--- src/rtl/icache_arbiter_pkg.sv ---
// Shared fetch/icache request types and block-level defaults for the icache arbiter.
package icache_arbiter_pkg;

    localparam int ADDR_FIELD_WIDTH       = 32;
    localparam int DATA_FIELD_WIDTH       = 64;
    localparam int ACCESS_ID_WIDTH        = 4;
    localparam int NUM_FETCH_UNITS        = 4;
    localparam int ICACHE_MAX_OUTSTANDING = 4;

    typedef enum logic [1:0] {
        ACC_FETCH    = 2'd0,
        ACC_PREFETCH = 2'd1,
        ACC_INVAL    = 2'd2
    } access_e;

    typedef struct packed {
        logic                        vld;
        access_e                     acc;
        logic [ACCESS_ID_WIDTH-1:0]  access_id;
        logic [ADDR_FIELD_WIDTH-1:0] addr;
        logic [DATA_FIELD_WIDTH-1:0] data;
    } request_t;

endpackage

--- src/rtl/icache_arbiter_rr_arbiter.sv ---
// Round-robin picker: searches upward from the last winner, wrapping modulo N.
// Pointer only moves when the caller consumes the grant via advance.
module rr_arbiter
    import icache_arbiter_pkg::*;
#(
    parameter int N = 4,
    localparam int IDX_W = (N > 1) ? $clog2(N) : 1
) (
    input  logic             clk,
    input  logic             rst_n,
    input  logic [N-1:0]     req,
    input  logic             advance,
    output logic [N-1:0]     gnt,
    output logic [IDX_W-1:0] gnt_idx
);

    logic [IDX_W-1:0] ptr_q, ptr_d;
    int               j;

    // Walk offsets from farthest to nearest so the nearest requester wins.
    always_comb begin
        gnt     = '0;
        gnt_idx = '0;
        j       = 0;
        for (int k = N; k >= 1; k--) begin
            j = (int'(ptr_q) + k) % N;
            if (req[IDX_W'(j)]) begin
                gnt              = '0;
                gnt[IDX_W'(j)]   = 1'b1;
                gnt_idx          = IDX_W'(j);
            end
        end
        ptr_d = advance ? gnt_idx : ptr_q;
    end

    always_ff @(posedge clk or negedge rst_n) begin
        if (!rst_n) ptr_q <= IDX_W'(N - 1);
        else        ptr_q <= ptr_d;
    end

endmodule

--- src/rtl/icache_arbiter.sv ---
// Shares one icache port among NUM_REQ fetch units: one-entry slot per unit,
// round-robin grant, requester-tagged requests and tag-routed responses.
module icache_arbiter
    import icache_arbiter_pkg::*;
#(
    parameter int NUM_REQ         = NUM_FETCH_UNITS,
    parameter int MAX_OUTSTANDING = ICACHE_MAX_OUTSTANDING,
    parameter int ID_W            = $clog2(NUM_REQ)
) (
    input  logic                     clk,
    input  logic                     reset,
    input  request_t [NUM_REQ-1:0]   fetch_req,
    output logic     [NUM_REQ-1:0]   fetch_busy,
    output request_t [NUM_REQ-1:0]   fetch_rsp,
    input  logic                     icache_busy,
    output request_t                 icache_req,
    input  request_t                 icache_rsp,
    output logic     [NUM_REQ-1:0]   err_overflow,
    output logic                     err_unexp_rsp
);

    localparam int CNT_W = $clog2(MAX_OUTSTANDING + 1);

    request_t [NUM_REQ-1:0]            slot_q, slot_d;
    logic     [NUM_REQ-1:0]            full_q, full_d;
    logic     [NUM_REQ-1:0][CNT_W-1:0] cnt_q, cnt_d;
    request_t [NUM_REQ-1:0]            rsp_q, rsp_d;
    request_t                          ireq_q, ireq_d;
    logic     [NUM_REQ-1:0]            ovf_q, ovf_d;
    logic                              unexp_q, unexp_d;

    logic [NUM_REQ-1:0] elig, gnt, take, dec;
    logic [ID_W-1:0]    gnt_idx, rsp_tag;
    logic               advance, tag_ok, rsp_ok;

    rr_arbiter #(.N(NUM_REQ)) u_rr (
        .clk     (clk),
        .rst_n   (reset),
        .req     (elig),
        .advance (advance),
        .gnt     (gnt),
        .gnt_idx (gnt_idx)
    );

    always_comb begin
        for (int i = 0; i < NUM_REQ; i++)
            elig[i] = full_q[i] && (cnt_q[i] < CNT_W'(MAX_OUTSTANDING));
        advance = !icache_busy && (|elig);
        take    = gnt & {NUM_REQ{advance}};

        // The whole access_id must name a real requester, not just its low bits.
        rsp_tag = icache_rsp.access_id[ID_W-1:0];
        tag_ok  = icache_rsp.access_id < ACCESS_ID_WIDTH'(NUM_REQ);
        rsp_ok  = icache_rsp.vld && tag_ok && (cnt_q[rsp_tag] != '0);

        slot_d  = slot_q;
        full_d  = full_q;
        cnt_d   = cnt_q;
        dec     = '0;
        ovf_d   = ovf_q;
        for (int i = 0; i < NUM_REQ; i++) begin
            dec[i]   = rsp_ok && (rsp_tag == ID_W'(i));
            cnt_d[i] = cnt_q[i] + CNT_W'(take[i]) - CNT_W'(dec[i]);
            if (take[i]) begin
                full_d[i] = 1'b0;
            end else if (fetch_req[i].vld && !full_q[i]) begin
                full_d[i] = 1'b1;
                slot_d[i] = fetch_req[i];
            end
            if (fetch_req[i].vld && full_q[i]) ovf_d[i] = 1'b1;
        end

        ireq_d = '0;
        if (advance) begin
            ireq_d           = slot_q[gnt_idx];
            ireq_d.vld       = 1'b1;
            ireq_d.access_id = ACCESS_ID_WIDTH'(gnt_idx);
        end

        rsp_d = '0;
        if (rsp_ok) begin
            rsp_d[rsp_tag]           = icache_rsp;
            rsp_d[rsp_tag].access_id = '0;
        end

        unexp_d = unexp_q | (icache_rsp.vld && !rsp_ok);
    end

    always_ff @(posedge clk or negedge reset) begin
        if (!reset) begin
            slot_q  <= '0;
            full_q  <= '0;
            cnt_q   <= '0;
            rsp_q   <= '0;
            ireq_q  <= '0;
            ovf_q   <= '0;
            unexp_q <= 1'b0;
        end else begin
            slot_q  <= slot_d;
            full_q  <= full_d;
            cnt_q   <= cnt_d;
            rsp_q   <= rsp_d;
            ireq_q  <= ireq_d;
            ovf_q   <= ovf_d;
            unexp_q <= unexp_d;
        end
    end

    assign fetch_busy    = full_q;
    assign fetch_rsp     = rsp_q;
    assign icache_req    = ireq_q;
    assign err_overflow  = ovf_q;
    assign err_unexp_rsp = unexp_q;

endmodule

--- config.mk ---
export PLATFORM = asap7
export DESIGN_NAME = icache_arbiter
export DESIGN_NICKNAME = d
export VERILOG_FILES = /design/src/rtl/icache_arbiter_pkg.sv /design/src/rtl/icache_arbiter_rr_arbiter.sv /design/src/rtl/icache_arbiter.sv
export SDC_FILE = /design/constraint.sdc
export NUM_CORES = 1
export LEC_CHECK = 0
export ABC_AREA = 1
export BUFFER_PORTS_ARGS = -buffer_cell BUFx2_ASAP7_75t_R
export CORE_AREA = 1 1 44.7 44.9
export CORNER = TC
export DETAILED_ROUTE_END_ITERATION = 12
export DIE_AREA = 0 0 45.7 45.9
export GPL_TIMING_DRIVEN = 0
export PLACE_DENSITY = 0.63
export SLEW_MARGIN = 10
export SYNTH_ARGS = -nofsm -noshare
export SYNTH_HDL_FRONTEND = slang
export SYNTH_SLANG_ARGS = --single-unit
--- constraint.sdc ---
# times in ps, capacitances in fF
create_clock -name clk -period 350 [get_ports clk]
set_input_delay 35 -clock clk [delete_from_list [all_inputs] [get_ports clk]]
set_output_delay 35 -clock clk [all_outputs]
set_load 3 [all_outputs]
## Word level (Yosys, flattened, before mapping)

Cells that the tools add are included.

| word-level totals | value |
|---|---|
| word-level logic and storage cells | 186 |
| flip-flop bits (word level) | 950 |
| input bits | 518 |

| cells by class | value |
|---|---|
| equality and inequality tests | 3 |
| bitwise operators | 7 |
| reductions and logical operators | 42 |
| muxes and demuxes | 47 |
| magnitude comparators | 16 |
| add/subtract/negate cells | 12 |

Operators by type and width:

| cell | number |
|---|---|
| $and 412x412->412 | 1 |
| $bwmux 412 | 1 |
| $demux 103 s2 | 2 |
| $mux 412 | 1 |
| $bmux 103 s2 | 1 |
| $mux 103 | 2 |
| $mux 102 | 1 |
| $mux 100 | 1 |
| $logic_and 1x1->1 | 25 |
| $mux 1 | 20 |
| $lt 2x4->1 const B | 4 |
| $mux 4 | 4 |
| $add 3x1->3 | 4 |
| $lt 3x3->1 const B | 4 |
| $sub 3x1->3 | 4 |
| $ge 2x1->1 const B | 5 |
| $bmux 1 s2 | 4 |
| $demux 1 s2 | 4 |
| $mux 2 | 4 |
| $reduce_and 2->1 | 4 |
| $reduce_bool 2->1 | 4 |
| $bmux 3 s2 | 1 |
| $logic_not 1->1 | 6 |
| $lt 2x3->1 const B | 2 |
| 12 further kinds | 18 |

## Logic depth before layout (Yosys ltp)

| logic depth | value |
|---|---|
| depth in word-level cells | 12 |
| depth in mapped cells | 15 |

## Cells and area by module

A second synthesis with hierarchy kept.

| unflattened totals | value |
|---|---|
| cell total of the unflattened synthesis | 3,551 |
| area, all modules | 570.413 sq um |

By module, submodules not included:

| module | area an instance (sq um) | instances | sequential area each (sq um) | cells each |
|---|---|---|---|---|
| icache_arbiter | 562.526 | 1 | 344.963 | 3,478 |
| rr_arbiter | 7.888 | 1 | 0.758 | 73 |

## Worst setup path before layout

No wires, ideal clock.

| timing path | value |
|---|---|
| kind | register to register |
| start | reg u_rr.ptr_q[0] |
| end | reg ireq_q (netlist bit icache_req[76]) |
| path buffers | 4 |
| cell stages (with the launch flop) | 16 |
| required time | 328.2 ps |
| arrival | 366.7 ps |
| setup slack | -38.4 ps |
| library setup time | 21.8 ps |
| path through | DFFASRHQNx1 -> BUFx6f -> INVx2 -> BUFx3 -> NOR2x1 -> OAI21x1 -> INVx1 -> OAI21x1 -> AOI21x1 -> NOR2x2 -> INVx3 -> BUFx4f -> BUFx2 -> AOI21x1 -> NAND2x1 -> NAND2x1 |

RTL lines:

| item | line | RTL |
|---|---|---|
| start, declared | icache_arbiter_rr_arbiter.sv:17 | `logic [IDX_W-1:0] ptr_q, ptr_d;` |
| start signal, assigned | icache_arbiter_rr_arbiter.sv:37 | `if (!rst_n) ptr_q <= IDX_W'(N - 1);` |
| start signal, assigned | icache_arbiter_rr_arbiter.sv:38 | `else ptr_q <= ptr_d;` |
| end signal, assigned | icache_arbiter.sv:103 | `ireq_q <= ireq_d;` |
| end, declared | icache_arbiter.sv:28 | `request_t ireq_q, ireq_d;` |

==> results.toml <==
[status]
outcome = "finished, violations left"
failed_checks = "negative setup slack"

[clocking]
clockBufferDepth = 3
cts.sinks = 912
clkTransAtPathRegs_ps = 25
clk_latency_ps = 98
htreeDepth = 2
cts_root_buf = "BUFx16f"
cts_tree = "built"
cts_made_buffers = 51

[power]
power.internal_mw = 8.34
powerDensity_mw_per_mm2 = 16100
clkPwrFrac_pct = 20.4
pwr-share-seq_pct = 25.8
vdd.ir_drop.worst_mv = 10.7
leakage_nw = 660
netSwitchingPower_mw = 5.62
swShare_pct = 40.2
pwr-share-comb_pct = 53.9

[timing]
hold_viol = 0
finalCritPeriodShare_pct = 116
clock-skew-final_ps = 10.5
period_needed_ps = 406
rsz0062_at_grt = "yes"
tightest_slew_ps = 215
finalSetupViolations = 104
max_freq_ghz = 2.46
maxSlewHeadroom_pct = 32.8
setup_ws_ps = -56.0
slew_violations = 0

[cells_and_area]
layout.nets = 7821
fillers = 8739
ff_latch_area_sq_um = 346
postLayoutCellArea_sq_um = 866
syn_to_final_growth_pct = 52.4
multiInputGateArea_sq_um = 184
final_layout_size_suffix_gt1_share_pct = 46.9
antenna_cells = 0

[hold_path]
hold_class = "in -> reg"
hold_depth = 5

[synthesis]
async_reset_ff_share_pct = 100
synth_warnings = 1
yosys.area.top_type = "DFFASRHQNx1"
synth_area_leaders = "DFFASRHQNx1 61%, NAND2x1 7.7%, NOR2x1 6.3%"
avgSynthCellArea_sq_um = 0.156
ys_seq_area_share_pct = 60.8
yosysUniqueCellTypes = 32
syn_area_sq_um = 568
ys_seq_elements = 912
synth_ff_type = "DFFASRHQNx1"
synth_most_common_cell = "DFFASRHQNx1"
syn_inst = 3650
synth_top_area_share_pct = 60.8
synth.top_cells.by_count = "912 x DFFASRHQNx1, 527 x INVx1, 498 x NAND2x1"

[drt]
drtAntennaViolNets = 0
drt_wl_total_um = 20600
num_vias = 48700
via_per_inst = 6.28
dr.first_iter.drc_count = 875
dr.pass1.iters = 4
wire_per_inst_um = 2.65
route.detailed.drc = 0

[setup_path]
cp.arrival_ps = 480
cpLargestDelayFamily = "buffers and inverters"
r2r_cells = 14
crit_path_top_delay_cell = "DFFASRHQNx1"
critical_path.max_stage_delay_ps = 65
crit_path_start_kind = "flip-flop"
cp.depth = 14
path_class = "reg -> reg"
cp-end-kind = "flip-flop"
cp_cell_sequence = "BUFx6f > XOR2x2 > BUFx6f > NOR2x1 > NOR2x1 > NAND2x1 > AOI21x1 > NOR2x2 > BUFx6f > BUFx12f > BUFx12f > NAND2x2 > NAND2x1 > NAND2x1"
required_ps = 424
path_buf_inv = 5
crit_path_max_fanout = 11

[job]
maxCapViolations = 0

[die]
io_pins = 1042
core.rowCount = 162
die_area_sq_mm = 0.00210
fp.coreArea_sq_mm = 0.00191
die_h_um = 45.9
start_util_pct = 29.8
die_w_um = 45.7

[global_route]
track_usage_pct = 11.1
grt_pass1_vias = 42900
overflow = 0
use_m3_pct = 22.6
use_m4_pct = 5.11
busiest_layer = "M2"
grtUsagem2_pct = 23.8
grt_max_degree = 92
grt_pass1_wl_um = 27900

[place]
io_buffers = 1007
place_hpwl_um = 14900
placed_area_sq_um = 702
pre_cts_ws_ps = -91.7
gp_congestion = 0.582
## layout make-up
class,instances,share of cell area [%]
Multi-Input combinational cell,1988,21.3
Tie cell,930,4.70
Clock buffer,78,3.01
Clock inverter,17,0.298
Timing Repair Buffer,2672,23.7
Sequential cell,912,39.9
Inverter,533,2.74
Tap cell,406,1.37
Buffer,213,2.95
## tightest hold or removal path, delay by kind of cell
family	cells	cell delay (ps)
buf+inv	4	67
compound gates	1	19
## metrics by stage
stage	utilization (%)	power, mW	cells	hold WS [ps]	setup TNS, ps
after floorplan	-	7.74	4578	8.33	-1042
after global placement	36.5	8.97	5991	59.6	-1254950
after detailed placement	36.8	8.97	6002	45.0	-8315
after CTS	43.7	13.3	7389	-49.3	-4591
after global routing	45.4	14.3	7749	-1.58	-6252
final	45.4	14.0	7749	3.54	-4944
## cell families (layout without fill, tap and decap cells)
group	count (synthesis)	count (layout)	share of synthesized area, %
buffers and inverters	748	3513	7.03
other	2	930	0.0154
xor gates and xnor gates	7	7	0.198
adders and majority gates	4	4	0.118
DFF	912	912	60.8
AOI/OAI and AO/OA	647	647	11.2
and+or+nand+nor	1330	1330	20.6
## routing by layer
layer,wire length [um],up-vias
M3,10200,4266
M5,768,12
M1,-,17300
M6,4,2
M2,6490,26500
M7,2,-
M4,3130,607
## power groups by stage
stage	logic [mW]	clock network (mW)	registers, mW
6_report	7.52	2.84	3.59
5_1_grt	7.78	2.94	3.62
4_1_cts	6.90	2.85	3.58
3_5_place_dp	5.33	0	3.63
3_3_place_gp	5.29	0	3.69
2_1_floorplan	4.16	0	3.58
## sequential cells by signal (all words and copies together), names as in the netlist
name,count
err_overflow,4
err_unexp_rsp,1
fetch_rsp,396
cnt_q,12
slot_q,392
u_rr.ptr_q,2
icache_req,101
fetch_busy,4
## path summary, 6_finish.rpt
check	from	endpoint	slack [ps]
min	fetch_req[392]	slot_q[392]	4
max in group asynchronous	reset	fetch_rsp[317]	13
min reg2reg	slot_q[289]	icache_req[83]	64
max reg2reg	u_rr.ptr_q[0]	icache_req[7]	-56
max	u_rr.ptr_q[0]	icache_req[7]	-56
min in group asynchronous	reset	fetch_rsp[76]	13
## layout by cell type, fill, tap and decap left out, drive strengths merged, types with 18 or more instances in the layout
master / n
AND2: 400
AO21: 402
NAND2: 501
BUF: 2963
TIELO: 18
DFFASRHQN: 912
INV: 547
AOI21: 224
TIEHI: 912
NOR2: 410
## timing repair
action | in CTS | in global routing
hold buffers | 1232 | 337
endpoints found under the setup margin | 114 | 245
setup buffers | 46 | 13
gates cloned | 14 | 13
hold endpoints to repair | 916 | 350
pin swaps | 36 | 55
Power figures use the tool's default switching activity.
